[src/rtl/key_sweep_ctrl.sv]
// key_sweep_ctrl: brute-force locking-key sweep that drives a locked/original miter and consumes its Z/Q.
// Optional rejected-key counter is built only when KEY_SWEEP_REJCNT_EN is defined.
module key_sweep_ctrl #(
  parameter int unsigned KEY_W = 5,
  parameter int unsigned IN_W  = 5,
  parameter int unsigned OUT_W = 2
) (
  input  logic             C,
  input  logic             R,
  input  logic             start,
  output logic [KEY_W-1:0] key,
  output logic [IN_W-1:0]  pi,
  input  logic             z,
  input  logic [OUT_W-1:0] q,
  output logic             busy,
  output logic             done,
  output logic             found,
  output logic [KEY_W-1:0] key_found,
  output logic [OUT_W-1:0] bad_out,
  output logic [KEY_W:0]   rejected_cnt
);

  localparam int unsigned CNT_W = KEY_W + 1;

  typedef enum logic [1:0] {
    ST_IDLE   = 2'd0,
    ST_SWEEP  = 2'd1,
    ST_FINISH = 2'd2
  } state_e;

  state_e           state_q, state_d;
  logic [KEY_W-1:0] key_q, key_d;
  logic [IN_W-1:0]  pi_q, pi_d;
  logic             busy_q, busy_d;
  logic             done_q, done_d;
  logic             found_q, found_d;
  logic [KEY_W-1:0] key_found_q, key_found_d;
  logic [OUT_W-1:0] bad_out_q, bad_out_d;
  logic             start_sweep_c;

  // start is honoured only while idle; a pulse in SWEEP or FINISH is dropped
  assign start_sweep_c = (state_q == ST_IDLE) && start;

  // Next-state and output logic
  always_comb begin
    state_d     = state_q;
    key_d       = key_q;
    pi_d        = pi_q;
    busy_d      = busy_q;
    done_d      = 1'b0;
    found_d     = found_q;
    key_found_d = key_found_q;
    bad_out_d   = bad_out_q;

    unique case (state_q)
      ST_IDLE: begin
        if (start_sweep_c) begin
          state_d     = ST_SWEEP;
          key_d       = '0;
          pi_d        = '0;
          busy_d      = 1'b1;
          found_d     = 1'b0;
          key_found_d = '0;
          bad_out_d   = '0;
        end
      end

      ST_SWEEP: begin
        bad_out_d = bad_out_q | ~q;
        if (!z) begin
          // Candidate fails on this pattern: move to the next key, or stop at the last one
          pi_d = '0;
          if (&key_q) begin
            state_d = ST_FINISH;
          end else begin
            key_d = key_q + KEY_W'(1);
          end
        end else if (&pi_q) begin
          found_d     = 1'b1;
          key_found_d = key_q;
          state_d     = ST_FINISH;
        end else begin
          pi_d = pi_q + IN_W'(1);
        end
      end

      ST_FINISH: begin
        done_d  = 1'b1;
        busy_d  = 1'b0;
        state_d = ST_IDLE;
      end

      default: begin
        state_d = ST_IDLE;
      end
    endcase
  end

  // State and output registers
  always_ff @(posedge C or negedge R) begin
    if (!R) begin
      state_q     <= ST_IDLE;
      key_q       <= '0;
      pi_q        <= '0;
      busy_q      <= 1'b0;
      done_q      <= 1'b0;
      found_q     <= 1'b0;
      key_found_q <= '0;
      bad_out_q   <= '0;
    end else begin
      state_q     <= state_d;
      key_q       <= key_d;
      pi_q        <= pi_d;
      busy_q      <= busy_d;
      done_q      <= done_d;
      found_q     <= found_d;
      key_found_q <= key_found_d;
      bad_out_q   <= bad_out_d;
    end
  end

`ifdef KEY_SWEEP_REJCNT_EN
  logic [CNT_W-1:0] rej_cnt_q, rej_cnt_d;
  logic             reject_c;

  // One extra bit lets the counter reach 2^KEY_W when every key is rejected
  assign reject_c = (state_q == ST_SWEEP) && !z;

  always_comb begin
    rej_cnt_d = rej_cnt_q;
    if (start_sweep_c) begin
      rej_cnt_d = '0;
    end else if (reject_c) begin
      rej_cnt_d = rej_cnt_q + CNT_W'(1);
    end
  end

  always_ff @(posedge C or negedge R) begin
    if (!R) begin
      rej_cnt_q <= '0;
    end else begin
      rej_cnt_q <= rej_cnt_d;
    end
  end

  assign rejected_cnt = rej_cnt_q;
`else
  assign rejected_cnt = '0;
`endif

  assign key       = key_q;
  assign pi        = pi_q;
  assign busy      = busy_q;
  assign done      = done_q;
  assign found     = found_q;
  assign key_found = key_found_q;
  assign bad_out   = bad_out_q;

endmodule

[config.mk]
export PLATFORM = asap7
export DESIGN_NAME = key_sweep_ctrl
export DESIGN_NICKNAME = d
export VERILOG_FILES = /design/src/rtl/key_sweep_ctrl.sv
export SDC_FILE = /design/constraint.sdc
export NUM_CORES = 1
export LEC_CHECK = 0
export BUFFER_PORTS_ARGS = -buffer_cell BUFx3_ASAP7_75t_R
export CORE_UTILIZATION = 50
export CORNER = BC
export DETAILED_ROUTE_END_ITERATION = 16
export PLACE_DENSITY = 0.87
export REMOVE_ABC_BUFFERS = 1
export SETUP_SLACK_MARGIN = 50.0
export SLEW_MARGIN = 20
export SYNTH_ARGS = -nofsm -noshare
export SYNTH_HDL_FRONTEND = slang
export SYNTH_SLANG_ARGS = --single-unit
[constraint.sdc]
# times in ps, capacitances in fF
create_clock -name C -period 260 [get_ports C]
set_input_delay 13 -clock C [delete_from_list [all_inputs] [get_ports C]]
set_output_delay 13 -clock C [all_outputs]
set_load 2 [all_outputs]
## After elaboration in Yosys (flattened, before gate mapping)

Cells that the tools add are included.

- Bits in registers: 22

- Add/subtract/negate cells: 2
- Equality and inequality tests: 10
- Muxes and demuxes: 24
- Bitwise gates (word level): 2
- Reductions and logical operators: 12

Operator list:

| operator | count |
|---|---|
| $mux W5 | 7 |
| $pmux W5 S2 | 3 |
| $add A5 B1 Y5 const B | 2 |
| $mux W2 | 5 |
| $ne A2 B2 Y1 const B | 5 |
| $reduce_and A5 Y1 | 2 |
| $ne A3 B3 Y1 const B | 3 |
| $pmux W2 S2 | 2 |
| $reduce_and A4 Y1 | 2 |
| $reduce_and A3 Y1 | 2 |
| $mux W1 | 5 |
| $pmux W1 S2 | 2 |
| $reduce_and A2 Y1 | 2 |
| $reduce_bool A2 Y1 | 2 |
| $eq A2 B1 Y1 const B | 1 |
| $eq A2 B2 Y1 const B | 1 |
| $logic_not A2 Y1 | 1 |
| $not A2 Y2 | 1 |
| $or A2 B2 Y2 | 1 |
| $logic_and A1 B1 Y1 | 1 |

## Longest topological paths before layout

Gate-level depths: netlist of the first run.

- Depth in word-level cells: 4
- Depth in mapped cells: 5
- Depth with buffers taken out: 4

## Worst setup path after synthesis of the first run

OpenSTA, ideal clock, no wires.

- Kind: reg-to-reg
- Start: register key_q[1], in the netlist key[1]
- End: register key_q[2], in the netlist key[2]
- Library setup time: 15.4 ps
- Arrival: 164.2 ps
- Required time: 244.6 ps
- Slack: 80.3 ps
- Cell stages (with the launch flop): 6
- Path through: DFFASRHQNx1 -> BUFx6f -> OR4x1 -> OR4x1 -> OA211x2 -> OAI21x1

- Longest elaborated chain between the ends: 4
- Elaborated cells on any way between the ends: 7

RTL lines:

| what | line | source |
|---|---|---|
| from (decl) | 32 | `logic [KEY_W-1:0] key_q, key_d;` |
| from (signal assigned) | 112 | `key_q <= key_d;` |
| $add A5 B1 Y5 | 76 | `key_d = key_q + KEY_W'(1);` |
| $mux W5 | 73 | `if (&key_q) begin` |
| $mux W5 | 70 | `if (!z) begin` |
| $pmux W5 S2 | 55 | `unique case (state_q)` |

Several ways; a longest one is shown, not always the timed one. The select of a mux whose other input is x is not followed.
A chain may end at the register's enable or synchronous reset.

## Worst setup path in the final report of the first run

- Start: register key_q[1], in the netlist key[1]
- End: register key_q[1], in the netlist key[1]

Same word-level chain as after synthesis.

==> reports/results.ini, run 1 <==
[layout]
layout_common_cells=BUFx3, INVx1, DFFASRHQNx1, TIEHIx1, BUFx2
fill_cells=175
layout_commonest_cell=BUFx3
syn2layout_area_growth_pct=25.8
antennaDiodeCount=0
layout.nets=187
stdcell_count=222
drive_above_1_share=0.278
fin_area_sq_um=22.4

[power_and_ir_drop]
ir_drop_v=0.0123
cellPowerDensity_mw_per_mm2=23400
leakage_uw=0.0102

[setup_path]
r2r_start=key[1]
startpoint_type=flip-flop
endpoint_kind=flip-flop
crit_start=key[1]
path_max_fanout=8
crit_type=flip-flop to flip-flop
critPathArrivalTime_ps=223
worstPathRequired_ps=283

[floorplanning]
die_y_um=7.96
rows=21
start_util=0.533
die_w_um=7.96
die_area_sq_um=63.4
num_io_pins=32
coreArea_sq_um=33.4

[global_routing]
overflow=0
grt_pass1_wl_um=540
grt_pass1_vias=1220
grt_start_max_net_pins=23
grt.total_usage=0.0676

[sta]
max_freq_mhz=5010
grt_setup_unrepaired=no
clock_skew_ps=3.59
finalSetupViolations=0
finalCritPeriodShare=0.768
worst-slew-pin-transition_ps=69.6
hold_viol=0
fin_crit_ps=200
relSlewSlack=0.783
tns_ps=0
maxSlewViolCount=0

[synthesis]
synth_seq_cells=22
synth_comb_area_leader=compound AO/OA/AOI/OAI gates
synth_compound_area_frac=0.224
ys_types=29
synth_adder_area_share=0
syn_area_sq_um=17.8
syn_area_per_cell_sq_um=0.139
yosysSeqAreaShare=0.469
synth-simple-area-share=0.190
synth_xor_area_frac=0
yosys_warnings=1
syn-instance-count=128

[drt]
vias=1302
first_pass_iters=3
ant_nets=0
drcViolationCount=0
vias_per_cell=5.86
wl_per_cell_um=1.43
first_iter_violations=43
drt-total-wl_um=318

[placed_design]
portBuffers=25
gp_congestion=0.496
placed_cells=212
place_area_sq_um=21.5
place_hpwl_um=252

[clock_tree]
cts_buffers=3
insertion_delay_ps=35
root_buffer=BUFx2
postCtsSetupBuffers=0
cts.sinks=22
cts_resized=0
clockBufferDepth=2
cts_tree=built
cts.clk_slew.worst_paths_ps=29
cts_htree_levels=1

[flow_run]
cap_violations=0

[worst_hold_path]
hp-class=input port to asynchronous set/reset pin

[status]
status=finished, final reports clean

## Yosys cell counts
library cell / instances / share of area
AOI21x1: 6 / 0.039
AND5x1: 1 / 0.0066
AOI22x1: 2 / 0.016
AND4x1: 1 / 0.0057
NAND3x1: 1 / 0.0090
OR5x1: 4 / 0.026
OR3x4: 1 / 0.0074
OA21x2: 3 / 0.017
OR2x2: 1 / 0.0049
OAI21x1: 8 / 0.052
TIELOx1: 1 / 0.0025
OAI22x1: 4 / 0.033
NAND2x1: 5 / 0.025
TIEHIx1: 1 / 0.0025
DFFASRHQNx1: 22 / 0.47
BUFx6f: 1 / 0.0082
INVx1: 23 / 0.057
BUFx4f: 1 / 0.0066
BUFx2: 6 / 0.025
INVx2: 2 / 0.0066
OR4x1: 3 / 0.017
NOR2x1: 4 / 0.020
OR3x1: 8 / 0.039
BUFx3: 2 / 0.0098
AND3x1: 3 / 0.015
AO21x1: 5 / 0.025
AND2x2: 3 / 0.015
OA211x2: 4 / 0.026
AO22x1: 2 / 0.015
## final timing paths
path                                      to  slack, ps  cells after the start
max in group asynchronous       key_found[1]        238                      3
min in group C                    bad_out[0]          3                      4
worst min-delay path              bad_out[1]          3                      3
worst max-delay path                  key[1]         60                      4
worst min register to register         found         38                      1
worst max register to register        key[1]         60                      4
## per-layer routing
| metal | track usage | vias to the layer above | routed length (um) |
|---|---|---|---|
| M1 | - | 504 | - |
| M5 | 0.0290 | 0 | 14 |
| M7 | 0 | - | 0 |
| M2 | 0.143 | 704 | 112 |
| M3 | 0.133 | 76 | 157 |
| M4 | 0.0273 | 18 | 34 |
| M6 | 0 | 0 | 0 |
## metrics by stage
stage | hold slack (ps) | setup slack [ps] | util | power [uW]
floorplan | -3.90 | 72.6 | - | 380
global placement | 17.6 | 68.7 | 0.646 | 448
detailed placement | 17.3 | 64.4 | 0.646 | 452
CTS | 4.09 | 62.1 | 0.671 | 524
global route | 4.24 | 58.0 | 0.671 | 541
finish | 3.39 | 60.3 | 0.671 | 524
## repair_timing
action	4_1_cts	5_1_grt
endpoints found under the hold margin	26	0
hold buffers	6	0
endpoints found under the setup margin	0	0
## area by class of cell
class	instances	area (sq um)	share of cell area
well taps	42	1.22	0.0547
clock buffers	4	0.394	0.0176
multi-input cells	69	7.36	0.329
inverters	25	1.12	0.0502
tie cells	28	1.22	0.0547
flip-flops and latches	22	8.34	0.373
repair buffers	32	2.71	0.121
## power breakdown
part / internal [uW] / switching (uW)
registers: 145 / 52.1
clock network: 33.0 / 39.2
logic: 113 / 141
total: 292 / 233
## logic make-up (layout without fill, tap and decap cells)
family	count (synthesis)	in the layout
flip-flops	22	22
AND/OR/NAND/NOR	35	35
other	2	28
AO/OA/AOI/OAI	34	34
buffers and inverters	35	61
## flip-flops by register name, indices dropped and copies added (netlist names)
signal and flops:
busy 1, state_q 2, key_found 5, key 5, found 1, bad_out 2
done 1, pi 5
## critical path, stage by stage, from the launching register on
cell and delay [ps]:
DFFASRHQNx1 68, OR4x1 44, OR4x1 35, OA211x2 32, OAI21x1 9
Power figures use the tool's default switching activity.
==> run 2, diff against run 1 <==
==> constraint.sdc (replaced) <==
# times in ps, capacitances in fF
create_clock -name C -period 200 [get_ports C]
set_input_delay 10 -clock C [delete_from_list [all_inputs] [get_ports C]]
set_output_delay 10 -clock C [all_outputs]
set_load 2 [all_outputs]
==> run 2 against run 1 <==
  * Clock skew decreased by 0.14 ps
  * Critical path depth is the same
  * Flip-flop and latch count stayed put
  * Utilization increased by 7.4 points
  * Non-clock buffer count is 26 higher
  * Register-to-register slack got worse by 29 ps
  * Critical path type unchanged
  * Largest cell class unchanged
==> reports/results.ini, run 2 (same netlist as run 1, synthesis figures left out) <==
[sta]
fin_crit_ps=168  ; -31.5 ps
worst-slew-pin-transition_ps=68.7  ; -0.919 ps
max_freq_mhz=5950  ; +19%
relSlewSlack=0.785  ; +0.00287
hold_slack_ps=3.09  ; -0.298 ps
finalCritPeriodShare=0.841  ; +0.0730
hold_viol=0  ; unchanged
grt_setup_unrepaired=yes
tns_ps=0  ; unchanged
clock_skew_ps=3.45  ; -0.144 ps
maxSlewViolCount=0  ; unchanged
finalSetupViolations=0  ; unchanged
fin_ws_ps=31.8  ; -28.5 ps

[setup_path]
path_buf_inv=0  ; unchanged
path_max_fanout=4  ; -4
r2r_cells=4  ; unchanged
reg2reg_slack_ps=32  ; -29 ps
cp_common_cell=OR4x1
r2r_start=key[3]
cp_top_family=simple AND/OR/NAND/NOR gates
crit_type=flip-flop to flip-flop
crit_chain=OR4x1 > OR4x1 > OA211x2 > OAI21x1
startpoint_type=flip-flop
critPathArrivalTime_ps=191  ; -32 ps
r2r_end=key[2]
endpoint_kind=flip-flop
worstPathRequired_ps=222  ; -61 ps
slowest_stage=DFFASRHQNx1
slowest_delay_ps=47  ; -21 ps

[layout]
antennaDiodeCount=0  ; unchanged
layout.nets=213  ; +14%
fill_cells=155  ; -11%
syn2layout_area_growth_pct=39.7
stdcell_count=247  ; +11%
multiInputGateArea_sq_um=7.60  ; +3.2%
seq_area_sq_um=8.34  ; unchanged
layout_common_cells=BUFx3, DFFASRHQNx1, TIEHIx1
drive_above_1_share=0.390  ; +0.112
layout_commonest_cell=BUFx3

[global_routing]
grt_pass1_vias=1377  ; +13%
grtUsagem3=0.177  ; +0.0436
grt-busiest-layer=M3
grt_start_max_net_pins=23  ; unchanged
grtUsagem2=0.156  ; +0.0125
grt.total_usage=0.0811  ; +0.0135
grt_pass1_wl_um=625  ; +16%
overflow=0  ; unchanged
m4_usage=0.0307  ; +0.00342

[floorplanning]
rows=21  ; unchanged
die_w_um=7.96  ; unchanged
num_io_pins=32  ; unchanged
coreArea_sq_um=33.4  ; unchanged
die_y_um=7.96  ; unchanged
start_util=0.533  ; unchanged
die_area_sq_um=63.4  ; unchanged

[placed_design]
place_hpwl_um=263  ; +4.5%
place_ws_ps=26.5  ; -37.8 ps
gp_congestion=0.501  ; +1.0%
placed_cells=217  ; +2.4%
portBuffers=25  ; unchanged

[clock_tree]
cts.sinks=22  ; unchanged
cts_buffers=3  ; unchanged
insertion_delay_ps=36  ; about the same
cts_tree=built
cts.clk_slew.worst_paths_ps=27  ; -2 ps
root_buffer=BUFx2
cts_htree_levels=1  ; unchanged
clockBufferDepth=2  ; unchanged

[drt]
first_pass_iters=4  ; +1
wl_m3_um=209  ; +33%
vias_per_cell=6.04  ; +3.1%
drt-total-wl_um=399  ; +25%
wl_m4_um=54  ; +59%
vias=1493  ; +15%
first_iter_violations=36  ; -16%
drcViolationCount=0  ; unchanged
ant_nets=0  ; unchanged
wl_m2_um=117  ; +4.5%
wl_per_cell_um=1.62  ; +13%

[power_and_ir_drop]
ir_drop_v=0.0144  ; +17%
p_total_uw=770  ; +47%
cellPowerDensity_mw_per_mm2=31000  ; +32%
leakage_uw=0.0133  ; +30%

[worst_hold_path]
hp-class=input port to asynchronous set/reset pin

[status]
status=finished, final reports clean

[flow_run]
cap_violations=0  ; unchanged

-- run 2: worst max-delay path by stage --
stage	start	endpoint	slack [ps]	cells after the start
finish	key[3]	key[2]	32	4
global route	key[3]	key[1]	29	4
CTS	key[2]	key[4]	37	5
detailed placement	pi[0]	key_found[4]	27	4
global placement	pi[0]	key_found[4]	29	4
floorplan	key[1]	key[1]	13	4
-- run 2: final cells by class --
class                           instances  area share
Tap cell                               42      0.0493
Clock buffer                            3     0.00880
Multi-Input combinational cell         69       0.306
Sequential cell                        22       0.336
Timing Repair Buffer                   58       0.205
Tie cell                               28      0.0493
Inverter                               25      0.0464
-- run 2: where the power goes --
part	internal (uW)	switching (uW)
registers	189	34.9
clock network	20.6	49.2
logic	226	251
-- run 2: worst register-to-register path, stage delays in order, from the launching register on --
cell and delay [ps]:
DFFASRHQNx1 47, OR4x1 31, OR4x1 35, OA211x2 32, OAI21x1 9
-- run 2: stage by stage --
step,cell area [sq um],util
5_1_grt,24.8,0.744
2_1_floorplan,18.1,-
3_5_place_dp,22.0,0.659
4_1_cts,24.2,0.726
3_3_place_gp,22.0,0.659
6_report,24.8,0.744
-- run 2: repair_timing --
item                                   4_1_cts  5_1_grt
endpoints found under the hold margin       26        1
hold buffers                                 6        1
setup endpoints to repair                   17       17
gates resized for setup                      8        1
pin swaps                                   18       10
setup buffers                               14        6
-- run 2: layer usage --
| metal | vias to the layer above | share of wire |
|---|---|---|
| M1 | 555 | - |
| M2 | 796 | 0.29 |
| M3 | 120 | 0.52 |
| M4 | 20 | 0.14 |
| M5 | 2 | 0.043 |
| M6 | 0 | 0 |
| M7 | - | 0 |
==> run 3, diff against run 2 <==
--- a/config.mk
+++ b/config.mk
@@ -6,10 +6,10 @@
 export NUM_CORES = 1
 export LEC_CHECK = 0
 export BUFFER_PORTS_ARGS = -buffer_cell BUFx3_ASAP7_75t_R
-export CORE_UTILIZATION = 50
+export CORE_UTILIZATION = 49
 export CORNER = BC
 export DETAILED_ROUTE_END_ITERATION = 16
-export PLACE_DENSITY = 0.87
+export PLACE_DENSITY = 0.88
 export REMOVE_ABC_BUFFERS = 1
 export SETUP_SLACK_MARGIN = 50.0
 export SLEW_MARGIN = 20
==> constraint.sdc (replaced) <==
# times in ps, capacitances in fF
create_clock -name C -period 135 [get_ports C]
set_input_delay 6.75 -clock C [delete_from_list [all_inputs] [get_ports C]]
set_output_delay 6.75 -clock C [all_outputs]
set_load 2 [all_outputs]
==> run 3 against run 2 <==
  * The run now ends with setup timing unresolved
  * Count of clock-buffer cells in the layout up 1
  * Combinational power increased by 110%
  * First-iteration DRC count fell by 64%
  * Sequential share of layout area fell by 5.3 points
  * Die area increased by 1.5%
  * Power rose by 92%
  * Critical path depth did not move
  * Global-route usage grew 0.74 points
  * Wire length increased by 23%
  * Via count up 16%
  * Register-to-register slack got worse by 62 ps
  * Largest power group unchanged
==> reports/results.ini, run 3 (same netlist as run 1, synthesis figures left out) <==
[flow_run]
cap_violations=0  ; unchanged

[global_routing]
grt.total_usage=0.0884  ; +0.00737
grt_pass1_wl_um=746  ; +19%
grt_start_max_net_pins=23  ; unchanged
grt_pass1_vias=1633  ; +19%
overflow=0  ; unchanged

[sta]
fin_crit_ps=166  ; -2.51 ps
finalSetupViolations=23  ; +23
relSlewSlack=0.773  ; -0.0122
worst-slew-pin-transition_ps=72.6  ; +3.91 ps
fin_ws_ps=-30.7  ; -62.5 ps
finalCritPeriodShare=1.23  ; +0.386
hold_viol=0  ; unchanged
grt_setup_unrepaired=yes
maxSlewViolCount=0  ; unchanged
clock_skew_ps=3.69  ; +0.246 ps
max_freq_mhz=6040  ; +1.5%

[floorplanning]
die_w_um=8.03  ; +0.77%
start_util=0.500  ; -0.0334
rows=22  ; +4.8%
coreArea_sq_um=35.6  ; +6.7%
num_io_pins=32  ; unchanged
die_area_sq_um=64.4  ; +1.5%
die_y_um=8.03  ; +0.77%

[layout]
antennaDiodeCount=0  ; unchanged
layout_commonest_cell=BUFx3
layout.nets=255  ; +20%
syn2layout_area_growth_pct=65.9
fin_util=0.829  ; +0.0844
fin_area_sq_um=29.5  ; +19%
drive_above_1_share=0.544  ; +0.154
layout_common_cells=BUFx3, DFFASRHQNx1, TIEHIx1

[setup_path]
path_buf_inv=0  ; unchanged
worstPathRequired_ps=166  ; -57 ps
reg2reg_slack_ps=-31  ; -62 ps
critPathArrivalTime_ps=196  ; +6 ps
slowest_delay_ps=46  ; about the same
path_max_fanout=5  ; +1
crit_chain=OR5x1 > OR3x1 > AOI21x1 > OAI22x1
r2r_cells=4  ; unchanged
crit_type=flip-flop to flip-flop
crit_start=pi[3]
endpoint_kind=flip-flop
slowest_stage=DFFASRHQNx1
cp_top_family=simple AND/OR/NAND/NOR gates
startpoint_type=flip-flop
r2r_end=key_found[2]
r2r_start=pi[3]

[clock_tree]
cts.sinks=22  ; unchanged
cts_htree_levels=1  ; unchanged
cts_buffers=3  ; unchanged
cts_tree=built
root_buffer=BUFx2
insertion_delay_ps=36  ; about the same
clockBufferDepth=2  ; unchanged
cts.clk_slew.worst_paths_ps=29  ; +2 ps

[drt]
wl_m2_um=161  ; +38%
drt-total-wl_um=489  ; +23%
drcViolationCount=0  ; unchanged
wl_per_cell_um=1.67  ; +3.7%
vias=1738  ; +16%
vias_per_cell=5.95  ; -1.5%
wl_m4_um=51  ; -5.6%
ant_nets=0  ; unchanged
first_iter_violations=13  ; -64%
wl_m3_um=261  ; +25%
first_pass_iters=2  ; -2

[status]
status=finished with violations
violations=setup timing

[placed_design]
gp_congestion=0.523  ; +4.4%
portBuffers=25  ; unchanged
place_area_sq_um=24.2  ; +10%
place_hpwl_um=303  ; +15%

[worst_hold_path]
hold_depth=4
min_to=key[1]
worstHoldStart=start
hp-class=input port to flip-flop

[power_and_ir_drop]
cellPowerDensity_mw_per_mm2=50100  ; +62%
p_total_uw=1480  ; +92%
leakage_uw=0.0187  ; +41%
ir_drop_v=0.0142  ; -1.1%

[run 3: layout make-up]
cell class | count | area (sq um)
Tap cell | 44 | 1.28
Timing Repair Buffer | 100 | 9.20
Tie cell | 28 | 1.22
Clock buffer | 4 | 0.394
Sequential cell | 22 | 8.34
Fill cell | 151 | 6.09
Inverter | 25 | 1.39
Multi-Input combinational cell | 69 | 7.68
[run 3: repair_timing]
item	CTS	global route
resized for setup	25	9
setup buffers	25	10
endpoints found under the hold margin	26	0
pin swaps	13	9
setup endpoints to repair	42	42
hold buffers	9	0
[run 3: worst max-delay path by stage]
stage	slack [ps]	to	depth (start not counted)
5_1_grt	-35	key[2]	4
3_5_place_dp	-26	key[2]	4
4_1_cts	-27	key_found[3]	4
6_report	-31	key_found[2]	4
3_3_place_gp	-23	key[2]	4
2_1_floorplan	-52	key[1]	4
[run 3: where the power goes]
group	leakage (uW)	switching (uW)	total (uW)	internal, uW
clock	0.000283	76.2	140	63.7
combinational	0.0161	451	1010	556
sequential	0.00234	52.8	332	280
[run 3: per-layer routing]
metal | track usage | part of all wire
M7 | 0 | 0
M2 | 0.185 | 0.33
M6 | 0 | 0
M5 | 0.0258 | 0.029
M3 | 0.193 | 0.53
M4 | 0.0245 | 0.10
[run 3: worst register-to-register path, stage delays in order (launching register included)]
cell and delay [ps]:
DFFASRHQNx1 46, OR5x1 46, OR3x1 29, AOI21x1 25, OAI22x1 14
[run 3: per-stage QoR]
stage | setup WS, ps | hold WS [ps] | instances | setup TNS, ps
after floorplan | -52.4 | -10.2 | 144 | -671
after global routing | -34.9 | 3.78 | 292 | -554
after CTS | -26.5 | 1.99 | 282 | -418
after detailed placement | -26.5 | 11.6 | 244 | -333
after global placement | -22.9 | 11.4 | 244 | -310
final | -30.7 | 4.21 | 292 | -500
